`config.mk`:
```
export PLATFORM = ihp-sg13g2
export DESIGN_NAME = ldst_unit
export DESIGN_NICKNAME = d
export VERILOG_FILES = /design/src/rtl/ldst_unit.sv
export SDC_FILE = /design/constraint.sdc
export NUM_CORES = 1
export LEC_CHECK = 0
export BUFFER_PORTS_ARGS = -buffer_cell sg13g2_buf_2
export CORE_MARGIN = 22
export CORE_UTILIZATION = 50
export DETAILED_ROUTE_END_ITERATION = 10
export HOLD_SLACK_MARGIN = 0.12
export PLACE_DENSITY = 0.83
export SLEW_MARGIN = 20
export SYNTH_ARGS = -nofsm -noshare
export SYNTH_HDL_FRONTEND = slang
export SYNTH_SLANG_ARGS = --single-unit
```
`constraint.sdc`:
```
create_clock -name clk -period 1.7 [get_ports clk]
set_clock_uncertainty 0.2 [all_clocks]
set_input_delay 0.17 -clock clk [delete_from_list [all_inputs] [get_ports clk]]
set_output_delay 0.17 -clock clk [all_outputs]
set_load 0.1 [all_outputs]
```
`src/rtl/ldst_unit.sv`:
```
// Load/store unit: one outstanding request, aligned bus command, fixed read latency, extended load data.
// Optional LDST_MISALIGN_CHECK_EN rejects misaligned half/word accesses without a bus cycle.
module ldst_unit #(
    parameter int IW         = 32,
    parameter int RD_LATENCY = 1
) (
    input  logic          clk,
    input  logic          reset,
    input  logic          i_req_valid,
    output logic          o_req_ready,
    input  logic          i_req_wr,
    input  logic [2:0]    i_req_funct3,
    input  logic [IW-1:0] i_req_addr,
    input  logic [IW-1:0] i_req_wrdata,
    output logic          o_resp_valid,
    output logic [IW-1:0] o_resp_rddata,
    output logic          o_resp_err,
    output logic [IW-1:0] o_ldst_addr,
    output logic          o_ldst_rd,
    output logic          o_ldst_wr,
    output logic [IW-1:0] o_ldst_wrdata,
    output logic [3:0]    o_ldst_byte_en,
    input  logic [IW-1:0] i_ldst_rddata,
    input  logic          i_ldst_waitrequest
);

    typedef enum logic [1:0] {S_IDLE, S_ISSUE, S_WAIT, S_RESP} state_t;

    localparam logic [2:0] LAT_M1 = (RD_LATENCY > 0) ? 3'(RD_LATENCY - 1) : 3'd0;

    state_t        r_state, w_next;
    logic          r_wr;
    logic [2:0]    r_funct3;
    logic [IW-1:0] r_addr;
    logic [IW-1:0] r_wrdata;
    logic [2:0]    r_cnt;
    logic          r_err;
    logic [IW-1:0] r_rddata;

    logic          w_f3_ok;
    logic          w_misalign;
    logic          w_sample;
    logic [7:0]    w_byte;
    logic [15:0]   w_half;
    logic [IW-1:0] w_load_ext;

    assign w_f3_ok = i_req_wr ? (i_req_funct3 <= 3'd2)
                              : (i_req_funct3 != 3'd3 && i_req_funct3 != 3'd6 && i_req_funct3 != 3'd7);

`ifdef LDST_MISALIGN_CHECK_EN
    assign w_misalign = (i_req_funct3[1:0] == 2'd1 && i_req_addr[0]) ||
                        (i_req_funct3[1:0] == 2'd2 && i_req_addr[1:0] != 2'b00);
`else
    assign w_misalign = 1'b0;
`endif

    assign w_byte = 8'(i_ldst_rddata >> {r_addr[1:0], 3'b000});
    assign w_half = 16'(i_ldst_rddata >> {r_addr[1], 4'b0000});

    always_comb begin
        case (r_funct3)
            3'd0:    w_load_ext = {{(IW-8){w_byte[7]}}, w_byte};
            3'd1:    w_load_ext = {{(IW-16){w_half[15]}}, w_half};
            3'd4:    w_load_ext = {{(IW-8){1'b0}}, w_byte};
            3'd5:    w_load_ext = {{(IW-16){1'b0}}, w_half};
            default: w_load_ext = i_ldst_rddata;
        endcase
    end

    always_comb begin
        w_next   = r_state;
        w_sample = 1'b0;
        case (r_state)
            S_IDLE: begin
                if (i_req_valid)
                    w_next = (!w_f3_ok || w_misalign) ? S_RESP : S_ISSUE;
            end
            S_ISSUE: begin
                if (!i_ldst_waitrequest) begin
                    if (r_wr) begin
                        w_next = S_RESP;
                    end else if (RD_LATENCY == 0) begin
                        w_sample = 1'b1;
                        w_next   = S_RESP;
                    end else begin
                        w_next = S_WAIT;
                    end
                end
            end
            S_WAIT: begin
                if (r_cnt == 3'd0) begin
                    w_sample = 1'b1;
                    w_next   = S_RESP;
                end
            end
            default: w_next = S_IDLE;
        endcase
    end

    always_ff @(posedge clk) begin
        if (reset) begin
            r_state  <= S_IDLE;
            r_wr     <= 1'b0;
            r_funct3 <= 3'd0;
            r_addr   <= '0;
            r_wrdata <= '0;
            r_cnt    <= 3'd0;
            r_err    <= 1'b0;
            r_rddata <= '0;
        end else begin
            r_state <= w_next;
            if (r_state == S_IDLE && i_req_valid) begin
                r_wr     <= i_req_wr;
                r_funct3 <= i_req_funct3;
                r_addr   <= i_req_addr;
                r_wrdata <= i_req_wrdata;
                r_err    <= !w_f3_ok || w_misalign;
            end
            if (r_state == S_ISSUE)
                r_cnt <= LAT_M1;
            else if (r_state == S_WAIT && r_cnt != 3'd0)
                r_cnt <= r_cnt - 3'd1;
            // Response data only changes when a new response is produced
            if (w_next == S_RESP && r_state != S_RESP)
                r_rddata <= w_sample ? w_load_ext : '0;
        end
    end

    always_comb begin
        o_ldst_addr    = '0;
        o_ldst_rd      = 1'b0;
        o_ldst_wr      = 1'b0;
        o_ldst_wrdata  = '0;
        o_ldst_byte_en = 4'b0000;
        if (r_state == S_ISSUE) begin
            o_ldst_addr = {r_addr[IW-1:2], 2'b00};
            o_ldst_rd   = ~r_wr;
            o_ldst_wr   = r_wr;
            case (r_funct3[1:0])
                2'd0: begin
                    o_ldst_byte_en = 4'b0001 << r_addr[1:0];
                    o_ldst_wrdata  = {(IW/8){r_wrdata[7:0]}};
                end
                2'd1: begin
                    o_ldst_byte_en = 4'b0011 << {r_addr[1], 1'b0};
                    o_ldst_wrdata  = {(IW/16){r_wrdata[15:0]}};
                end
                default: begin
                    o_ldst_byte_en = 4'b1111;
                    o_ldst_wrdata  = r_wrdata;
                end
            endcase
        end
    end

    assign o_req_ready   = (r_state == S_IDLE);
    assign o_resp_valid  = (r_state == S_RESP);
    assign o_resp_err    = (r_state == S_RESP) && r_err;
    assign o_resp_rddata = r_rddata;

endmodule
```
# Word-level counts from Yosys, hierarchy flattened
# Cells that the tools add are included.
# totals
reg_bits,106
input_bits,104
out_inout_bits,105
word_cells,58
# op_classes
addsub,1
n_lt_le_gt_ge,1
n_eq_ne,12
shifts,4
muxes,18
bitwise,1
n_reduce_logical,13
# ops
operator,n
32-bit one-hot mux with 4 select lines,1
32-bit 2-to-1 mux,3
32-bit one-hot mux with 2 select lines,1
32-bit by 5-bit >> shifter with 16-bit output,1
32-bit by 5-bit >> shifter with 8-bit output,1
2-bit 2-to-1 mux,4
4-bit one-hot mux with 2 select lines,1
"2-bit equality test, second input constant",3
"3-bit equality test, second input constant",2
1-bit logical AND,6
3-bit zero test,2
1-bit 2-to-1 mux,6
"3-bit != test, second input constant",2
2-bit one-hot mux with 3 select lines,1
"2-bit by 1-bit equality test with 1-bit output, second input constant",2
2-bit zero test,2
4-bit 2-to-1 mux,1
"1-bit by 2-bit left shift with 4-bit output, first input constant",1
"2-bit by 2-bit left shift with 4-bit output, first input constant",1
"3-bit by 1-bit equality test with 1-bit output, second input constant",1
"3-bit by 2-bit less-or-equal comparator with 1-bit output, second input constant",1
"3-bit by 2-bit != test with 1-bit output, second input constant",1
3-bit nonzero test,1
"3-bit by 1-bit subtractor with 3-bit output, second input constant",1
4 further kinds,4

# Longest topological paths before layout
# Gate-level depths: netlist of run 1.
# logic_depth
ltp_word,9
ltp_mapped,8
mapped_depth_nobuf,5

# Worst setup path before layout of run 1
# Ideal clock, no wire load.
# synth_path
path_type,reg2out
from,register r_funct3[0]
to,output port o_ldst_byte_en[1]
arrival_time_ns,1.571
required_ns,1.330
path_slack_ns,-0.241
path_stages_with_launch,7
path_buffers,3
path_cell_list,dfrbpq_1 -> buf_2 -> buf_2 -> or2_1 -> buf_2 -> nor2_1 -> nor3_1
# synth_between
elab_chain_len,3
elab_cells_between_ends,4
classes_between,1 x eq/ne; 2 x mux; 1 x reduce/logical
# synth_rtl
item,line,text
"start, declared",33,logic [2:0] r_funct3;
"start signal, assigned",114,r_funct3 <= i_req_funct3;
2-bit by 1-bit equality test with 1-bit output / 2-bit zero test (equally long branches),139,case (r_funct3[1:0])
4-bit one-hot mux with 2 select lines *,139,
4-bit 2-to-1 mux *,135,if (r_state == S_ISSUE) begin
"end, declared",22,"output logic [3:0] o_ldst_byte_en,"
# Mark *: on every way between the ends. The rest lies on a longest branch, timed or not.

# Final worst setup path of run 1
# layout_path
from,input port i_ldst_waitrequest
to,"register r_rddata[22], in the netlist o_resp_rddata[22]"
# layout_between
elab_chain_len,4
# layout_rtl
item,line,text
"start, declared",24,input logic i_ldst_waitrequest
2-bit 2-to-1 mux,79,if (!i_ldst_waitrequest) begin
2-bit one-hot mux with 3 select lines,73,case (r_state)
2-bit equality test,124,if (w_next == S_RESP && r_state != S_RESP)
1-bit logical AND,124,
"end signal, assigned",125,r_rddata <= w_sample ? w_load_ext : '0;
"end, declared",38,logic [IW-1:0] r_rddata;
# No other way between the ends.
# A chain may end at the register's enable or synchronous reset.

==> results.sh, run 1 <==
export IMPL_outcome="finished with violations"
export IMPL_violations="fanout limit, setup timing"
export IMPL_final_cell_mix="nand2_1 (204), dlygate4sd3_1 (185), buf_2 (169)"
export IMPL_drv_fanout=1
export IMPL_grt_pass1_wl_um=65500
export IMPL_critical_path_endpoint_type="flop"
export IMPL_switching_power_mw=2.30
export IMPL_area_growth_pct=81.2
export IMPL_drt_pass1_iterations=8
export IMPL_nets=1357
export IMPL_tritoncts="built"
export IMPL_placedInstanceArea_um2=15000
export IMPL_crit_arrival_ps=1830
export IMPL_synth_avg_cell_area_um2=15.2
export IMPL_fin_total_pwr_mw=8.23
export IMPL_core_um2=20900
export IMPL_detail_route_antenna_nets=0
export IMPL_cp_common_cell="a21o_1"
export IMPL_finalCritPeriodShare_pct=109
export IMPL_fin_crit_ps=1860
export IMPL_gp_congestion=0.596
export IMPL_io_buffers=206
export IMPL_io_pins=209
export IMPL_grt_max_degree=17
export IMPL_syn_inst=700
export IMPL_crit_chain="dlygate4sd3_1, buf_2, nor2_1, a21oi_1, a21oi_2, a21o_1, buf_4, buf_1, a21o_1"
export IMPL_fmax_ghz=0.539
export IMPL_yosys_area_top_type="dfrbpq_1"
export IMPL_yosys_top_cells_area="dfrbpq_1 (49%), nand2_1 (14%), a21oi_1 (11%), a21o_1 (5.6%), and2_1 (4.0%)"
export IMPL_fp_dieW_um=190
export IMPL_multi_input_area_um2=4830
export IMPL_rr_startpoint="r_cnt[0]"
export IMPL_start_util_pct=51.0
export IMPL_htree_num_levels=4
export IMPL_drtIter0Drc=1322
export IMPL_seqCellArea_um2=5200
export IMPL_gr_total_overflow=0
export IMPL_critPathBufInv=4
export IMPL_hold_path_class="flop to flop"
export IMPL_hold_slack_ps=120
export IMPL_power_share_clock_pct=27.9
export IMPL_drive_gt1_share_pct=23.9
export IMPL_p_per_area_nw_per_um2=426
export IMPL_cts_buffers=17
export IMPL_dp_cells=1036
export IMPL_fin_area_um2=19300
export IMPL_drv_slew=0
export IMPL_yosysUniqueCellTypes=31
export IMPL_maxSlewHeadroom_pct=81.9
export IMPL_wl_per_cell_um=41.5
export IMPL_clock_root_buffer="buf_8"
export IMPL_crit_slowest_cell="dlygate4sd3_1"
export IMPL_die_area_um2=36100
export IMPL_grt_total_usage_pct=16.7
export IMPL_grt_pass1_vias=7758
export IMPL_routed_wl_um=52200
export IMPL_rows=38
export IMPL_cts_clk_slew_worst_paths_ps=30
export IMPL_num_vias=8784
export IMPL_syn_cell_area_um2=10700
export IMPL_power_switching_share_pct=28.0
export IMPL_n_antenna_cell=0
export IMPL_worstPathMaxFanout=7
export IMPL_crit_family="buffers and inverters"
export IMPL_hp_start="o_resp_rddata[6]"
export IMPL_clock_latency_ps=300
export IMPL_clk_path_buf_depth=2
export IMPL_n_tap_cell=0
export IMPL_cp_required_ps=1670
export IMPL_cp_start_kind="input pin"
export IMPL_power_static_leakage_nw=380
export IMPL_finalNonFillerCells=1257
export IMPL_synth_top_cell_area_share_pct=48.7
export IMPL_fin_ws_ps=-155
export IMPL_setup_violations=23
export IMPL_cpPeakStageDelay_ps=390
export IMPL_hold_violations=0
export IMPL_die_y_um=190
export IMPL_dp_hpwl_um=23200
export IMPL_viasPerCell=6.99
export IMPL_mostFrequentLayoutCell="nand2_1"
export IMPL_cts_sinks=106
export IMPL_path_class="input pin to flop"
export IMPL_fillCellCount=421
export IMPL_p_int_mw=5.92
export IMPL_pwr_share_seq_pct=45.7
export IMPL_yosysWarningCount=1
export IMPL_maxCapViolCount=0
export IMPL_combPwrFrac_pct=26.4
export IMPL_grt_antenna_before_repair=0
export IMPL_ys_ff_latch=106
export IMPL_peakVddDrop_v=0.0131
export IMPL_drc=0
export IMPL_ys_seq_area_share_pct=48.7
export IMPL_startpoint="i_ldst_waitrequest"
export IMPL_worst_slew_pin_slew_ps=454
## metal layers
layer	vias to the layer above	track usage (%)	wire [um]
Metal1	3404	-	-
Metal2	4184	46.3	23100
Metal3	1155	20.7	18500
Metal4	41	3.43	10300
Metal5	-	0	274
## power by group through the flow
stage / Sequential (mW) / Clock [mW] / Combinational [mW]
6_report: 3.76 / 2.29 / 2.17
5_1_grt: 3.76 / 2.37 / 2.24
4_1_cts: 3.72 / 2.17 / 1.88
3_5_place_dp: 3.75 / 0 / 1.52
3_3_place_gp: 3.75 / 0 / 1.50
2_1_floorplan: 3.96 / 0 / 0.843
## synth_stat cells
library cell	count
inv_1	7
nor2_1	17
a21o_1	47
nand2b_1	2
buf_16	3
or2_1	4
tiehi	1
nand2b_2	1
tielo	1
buf_4	5
buf_8	5
nand2_1	206
nor3_1	4
nor2b_1	12
nor4_1	2
and2_1	47
or3_1	1
dfrbpq_1	106
buf_2	19
a22oi_1	21
mux2_1	11
nor2b_2	2
or4_1	1
nor4_2	1
nand3b_1	1
nand2_2	1
a21oi_1	127
a21oi_2	1
buf_1	32
o21ai_1	11
nand3_1	1
## final cells by class
type / count / area share [%]
Timing Repair Buffer: 492 / 39.8
Inverter: 7 / 0.197
Multi-Input combinational cell: 521 / 25.0
Clock inverter: 6 / 0.169
Sequential cell: 106 / 26.9
Tie cell: 108 / 4.06
Clock buffer: 17 / 3.88
## through the flow
step / util, % / TNS [ps] / setup WS (ps)
floorplan: - / 0 / 45.2
global route: 92.4 / -1870 / -132
detailed placement: 72.0 / 0 / 174
finish: 92.4 / -1630 / -155
global placement: 72.0 / 0 / 208
CTS: 90.9 / 0 / 13.3
## kinds of logic after synthesis
| group | Yosys count | synth area share [%] |
|---|---|---|
| DFF | 106 | 48.7 |
| and+or+nand+nor | 303 | 22.4 |
| muxes | 11 | 1.87 |
| AOI/OAI and AO/OA | 207 | 19.6 |
| other | 2 | 0.136 |
| buffers and inverters | 71 | 7.22 |
## state kept, by name, indices dropped and copies added, names as in the netlist
register	flops
r_wr	1
r_wrdata	32
o_resp_rddata	32
r_funct3	3
r_state	2
r_cnt	3
r_addr	32
r_err	1
## repair_timing
action	in CTS	in global routing
setup buffers	0	13
pin swaps	1	7
endpoints found under the setup margin	45	110
hold buffers	186	0
endpoints found under the hold margin	106	0
gates resized for setup	26	59
## final timing paths
check	to	slack (ps)	cells past startpoint
max	o_resp_rddata[22]	-160	9
min	o_resp_rddata[6]	120	1
max reg2reg	o_resp_rddata[22]	-90	8
min reg2reg	o_resp_rddata[6]	120	1
No activity file was read; power rests on OpenSTA's default activity.
==> run 2: changes to the inputs <==
--- a/config.mk
+++ b/config.mk
@@ -10,7 +10,7 @@
 export CORE_UTILIZATION = 50
 export DETAILED_ROUTE_END_ITERATION = 10
 export HOLD_SLACK_MARGIN = 0.12
-export PLACE_DENSITY = 0.83
+export PLACE_DENSITY = 0.79
 export SLEW_MARGIN = 20
 export SYNTH_ARGS = -nofsm -noshare
 export SYNTH_HDL_FRONTEND = slang
==> run 2 against run 1 <==
The run still ends with fanout limit, setup timing unresolved. Combinational power fell by 3%. Register-to-register slack improved by 100 ps. Final cell count fell by 2.5%. Critical path depth fell by 1. Routed wire length fell by 7.4%. Via count fell by 5.0%. Largest cell class unchanged. Largest power group unchanged.
==> results.sh, run 2 (synthesized netlist as in run 1, its figures left out) <==
export IMPL_cp_required_ps=1680
export IMPL_wl_metal3_um=17000
export IMPL_final_cell_mix="nand2_1 (205), dlygate4sd3_1 (169), buf_2 (160)"
export IMPL_gp_congestion=0.596
export IMPL_clk_path_buf_depth=2
export IMPL_grt_total_usage_pct=15.8
export IMPL_drive_gt1_share_pct=25.7
export IMPL_viasPerCell=6.81
export IMPL_n_tap_cell=0
export IMPL_metal2_length_um=23100
export IMPL_routed_wl_um=48300
export IMPL_grt_antenna_before_repair=0
export IMPL_cts_buffers=17
export IMPL_io_pins=209
export IMPL_cts_sinks=106
export IMPL_n_antenna_cell=0
export IMPL_hold_violations=0
export IMPL_mostFrequentLayoutCell="nand2_1"
export IMPL_die_area_um2=36100
export IMPL_reg2reg_depth=7
export IMPL_wl_per_cell_um=39.4
export IMPL_wl_metal4_um=7950
export IMPL_core_um2=20900
export IMPL_cp_start_kind="input pin"
export IMPL_fin_ws_ps=-0.342
export IMPL_num_vias=8345
export IMPL_hold_path_class="flop to flop"
export IMPL_p_per_area_nw_per_um2=421
export IMPL_clock_root_buffer="buf_8"
export IMPL_highest_layer="Metal5"
export IMPL_dp_cells=1029
export IMPL_io_buffers=206
export IMPL_drt_pass1_iterations=5
export IMPL_dp_hpwl_um=23100
export IMPL_maxSlewHeadroom_pct=83.7
export IMPL_grt_pass1_vias=7473
export IMPL_drc=0
export IMPL_maxCapViolCount=0
export IMPL_crit_arrival_ps=1680
export IMPL_fmax_ghz=0.588
export IMPL_drv_fanout=1
export IMPL_worst_slew_pin_slew_ps=409
export IMPL_placedInstanceArea_um2=15500
export IMPL_fin_area_um2=19400
export IMPL_cts_clk_slew_worst_paths_ps=30
export IMPL_drv_slew=0
export IMPL_fillCellCount=426
export IMPL_htree_num_levels=4
export IMPL_critical_path_endpoint_type="flop"
export IMPL_path_class="input pin to flop"
export IMPL_fp_dieW_um=190
export IMPL_drtIter0Drc=1244
export IMPL_tritoncts="built"
export IMPL_peakVddDrop_v=0.00580
export IMPL_worstPathMaxFanout=8
export IMPL_die_y_um=190
export IMPL_violations="fanout limit, setup timing"
export IMPL_power_static_leakage_nw=384
export IMPL_grt_max_degree=17
export IMPL_grt_pass1_wl_um=62600
export IMPL_nets=1325
export IMPL_rows=38
export IMPL_detail_route_antenna_nets=0
export IMPL_min_path_cells=2
export IMPL_area_growth_pct=81.8
export IMPL_outcome="finished with violations"
export IMPL_finalNonFillerCells=1225
export IMPL_fin_crit_ps=1700
export IMPL_finalCritPeriodShare_pct=100
export IMPL_setup_violations=1
export IMPL_start_util_pct=51.0
export IMPL_clock_latency_ps=300
export IMPL_gr_total_overflow=0
==> run 2: layout make-up <==
| class | count | area [um2] | share of cell area [%] |
|---|---|---|---|
| inverters | 7 | 39.9 | 0.206 |
| multi-input cells | 521 | 4900 | 25.3 |
| clock inverters | 6 | 32.7 | 0.169 |
| tie cells | 108 | 784 | 4.05 |
| clock buffers | 17 | 749 | 3.87 |
| flip-flops and latches | 106 | 5200 | 26.8 |
| repair buffers | 460 | 7670 | 39.6 |
==> run 2: layer usage <==
layer,vias to the layer above,GRT usage [%]
Metal1,3343,-
Metal2,4007,43.5
Metal3,950,20.0
Metal4,45,3.05
Metal5,-,0
==> run 2: final timing paths <==
check | from | endpoint | slack [ps]
hold reg to reg | r_addr[23] | r_addr[23] | 120
hold / removal | r_addr[23] | r_addr[23] | 120
setup reg to reg | r_state[0] | r_addr[19] | 10
setup / recovery | i_req_wr | o_resp_rddata[10] | -0.3
==> run 2: stage by stage <==
step	TNS (ps)	power, mW	hold WS, ps	setup slack (ps)	utilization [%]
after floorplan	0	4.80	72.1	45.2	-
after global placement	0	5.28	84.6	225	74.1
after detailed placement	0	5.31	89.5	161	74.1
after CTS	-16.1	7.79	120	-9.05	91.4
after global routing	-799	8.30	140	-51.1	92.7
final	-0.342	8.15	124	-0.342	92.7
==> run 2: repair_timing <==
action / in CTS / in global routing
hold endpoints to repair: 106 / 0
hold buffers: 169 / 0
setup buffers: 0 / 4
endpoints found under the setup margin: 53 / 96
gates resized for setup: 15 / 71
pin swaps: 0 / 3
==> run 2: critical path: stages <==
cell	delay, ps
dlygate4sd3_1	380
buf_2	120
a21oi_2	90
nor4_2	220
nor3_1	100
a21o_2	230
buf_1	190
a21o_1	180
==> run 2: power by group <==
part / switching (mW) / internal (mW)
sequential: 0.111 / 3.64
clock: 0.863 / 1.42
combinational: 1.28 / 0.836
total: 2.25 / 5.90
==> run 3: changes to the inputs <==
--- a/config.mk
+++ b/config.mk
@@ -8,6 +8,7 @@
 export BUFFER_PORTS_ARGS = -buffer_cell sg13g2_buf_2
 export CORE_MARGIN = 22
 export CORE_UTILIZATION = 50
+export CTS_CLUSTER_DIAMETER = 60
 export DETAILED_ROUTE_END_ITERATION = 10
 export HOLD_SLACK_MARGIN = 0.12
 export PLACE_DENSITY = 0.79
==> constraint.sdc (replaced) <==
create_clock -name clk -period 1.78 [get_ports clk]
set_clock_uncertainty 0.2 [all_clocks]
set_input_delay 0.178 -clock clk [delete_from_list [all_inputs] [get_ports clk]]
set_output_delay 0.178 -clock clk [all_outputs]
set_load 0.1 [all_outputs]
==> run 3 against run 2 <==
The run still ends with fanout limit, setup timing unresolved. Clock-buffer cell count did not move. Register-to-register slack got worse by 90 ps. First-iteration DRC count fell by 16%. Largest cell class unchanged. Largest power group unchanged.
==> results.sh, run 3 (synthesized netlist as in run 1, its figures left out) <==
export IMPL_outcome="finished with violations"
export IMPL_violations="fanout limit, setup timing"
export IMPL_wl_per_cell_um=38.3
export IMPL_die_area_um2=36100
export IMPL_area_growth_pct=80.8
export IMPL_dp_hpwl_um=23300
export IMPL_mostFrequentLayoutCell="nand2_1"
export IMPL_maxSlewHeadroom_pct=90.5
export IMPL_finalCritPeriodShare_pct=105
export IMPL_grt_pass1_wl_um=63100
export IMPL_worstPathMaxFanout=6
export IMPL_power_share_clock_pct=27.7
export IMPL_hold_path_class="flop to flop"
export IMPL_start_util_pct=51.0
export IMPL_hp_start="o_resp_rddata[14]"
export IMPL_nets=1342
export IMPL_critical_path_endpoint_type="flop"
export IMPL_cts_buffers=17
export IMPL_cts_clk_slew_worst_paths_ps=30
export IMPL_cp_required_ps=1760
export IMPL_peakVddDrop_v=0.0107
export IMPL_drv_fanout=1
export IMPL_switching_power_mw=2.10
export IMPL_core_um2=20900
export IMPL_cts_sinks=106
export IMPL_fin_ws_ps=-82.3
export IMPL_rsz0062_at_grt="true"
export IMPL_drt_pass1_iterations=5
export IMPL_worst_slew_pin_slew_ps=238
export IMPL_p_int_mw=5.62
export IMPL_gp_congestion=0.591
export IMPL_startpoint="r_cnt[0]"
export IMPL_hold_violations=0
export IMPL_grt_max_degree=17
export IMPL_detail_route_antenna_nets=0
export IMPL_drc=0
export IMPL_tritoncts="built"
export IMPL_io_buffers=206
export IMPL_fmax_ghz=0.537
export IMPL_maxCapViolCount=0
export IMPL_n_tap_cell=0
export IMPL_clock_root_buffer="buf_8"
export IMPL_viasPerCell=6.66
export IMPL_hold_slack_ps=116
export IMPL_setup_violations=7
export IMPL_grt_pass1_vias=7596
export IMPL_drive_gt1_share_pct=23.3
export IMPL_p_per_area_nw_per_um2=401
export IMPL_drtIter0Drc=1051
export IMPL_grt_antenna_before_repair=0
export IMPL_n_antenna_cell=0
export IMPL_grt_total_usage_pct=15.9
export IMPL_power_switching_share_pct=27.2
export IMPL_num_vias=8273
export IMPL_fin_crit_ps=1860
export IMPL_power_static_leakage_nw=381
export IMPL_routed_wl_um=47600
export IMPL_die_y_um=190
export IMPL_io_pins=209
export IMPL_drv_slew=0
export IMPL_htree_num_levels=4
export IMPL_final_cell_mix="nand2_1 (205), dlygate4sd3_1 (169), buf_2 (165)"
export IMPL_rr_startpoint="r_cnt[0]"
export IMPL_path_class="flop to flop"
export IMPL_pwr_share_seq_pct=46.4
export IMPL_gr_total_overflow=0
export IMPL_fp_dieW_um=190
export IMPL_clock_latency_ps=300
export IMPL_cp_start_kind="flop"
export IMPL_rows=38
export IMPL_utilization_pct=92.2
export IMPL_combPwrFrac_pct=26.0
export IMPL_crit_arrival_ps=1840
export IMPL_fillCellCount=445
export IMPL_clk_path_buf_depth=2
[run 3: cell count changes in the layout (fill, tap and decap cells not counted), sizes merged]
cell and delta:
buf +17
[run 3: metal layers]
layer / part of all wire, % / track usage [%] / wire [um]
Metal2: 48 / 43.1 / 22700
Metal3: 37 / 20.8 / 17500
Metal4: 15 / 2.68 / 7090
Metal5: 0.58 / 0 / 278
[run 3: path summary, 6_finish.rpt]
kind | end | slack, ps | cells past startpoint
max | o_resp_rddata[28] | -80 | 8
min | o_resp_rddata[14] | 120 | 1
max reg2reg | o_resp_rddata[28] | -80 | 8
min reg2reg | o_resp_rddata[14] | 120 | 1
[run 3: power groups by stage]
stage                     registers, mW  logic (mW)  clock network (mW)
final                              3.58        2.00                2.14
after global routing               3.59        2.07                2.22
after CTS                          3.55        1.76                2.08
after detailed placement           3.59        1.47                   0
after global placement             3.58        1.45                   0
after floorplan                    3.78       0.805                   0
[run 3: cell type report]
| cell class | instances | area, um2 | share of cell area (%) |
|---|---|---|---|
| Timing Repair Buffer | 477 | 7650 | 39.7 |
| Sequential cell | 106 | 5200 | 27.0 |
| Multi-Input combinational cell | 521 | 4810 | 25.0 |
| Tie cell | 108 | 784 | 4.07 |
| Clock buffer | 17 | 749 | 3.89 |
| Inverter | 7 | 38.1 | 0.198 |
| Clock inverter | 6 | 32.7 | 0.170 |
[run 3: worst max-delay path, stage by stage (launching register included)]
cell	delay [ps]
dfrbpq_1	200
nand2b_2	150
nor4_2	210
nand2_2	160
buf_4	130
buf_1	140
a21oi_2	90
a21o_1	90
dlygate4sd3_1	360
[run 3: repair_timing]
| action | in CTS | in global routing |
|---|---|---|
| hold endpoints to repair | 106 | 0 |
| pin swaps | 0 | 5 |
| setup buffers | 0 | 18 |
| setup endpoints to repair | 3 | 73 |
| resized for setup | 2 | 52 |
| hold buffers | 170 | 0 |
[run 3: through the flow]
step | power [mW] | instance area (um2) | setup TNS [ps] | worst slack, ps | instances
6_report | 7.72 | 19300 | -186 | -82.3 | 1242
5_1_grt | 7.88 | 19300 | -794 | -119 | 1242
4_1_cts | 7.40 | 19000 | 0 | 12.0 | 1226
3_5_place_dp | 5.06 | 15400 | 0 | 254 | 1033
3_3_place_gp | 5.03 | 15400 | 0 | 291 | 1033
2_1_floorplan | 4.59 | 11400 | 0 | 117 | 806
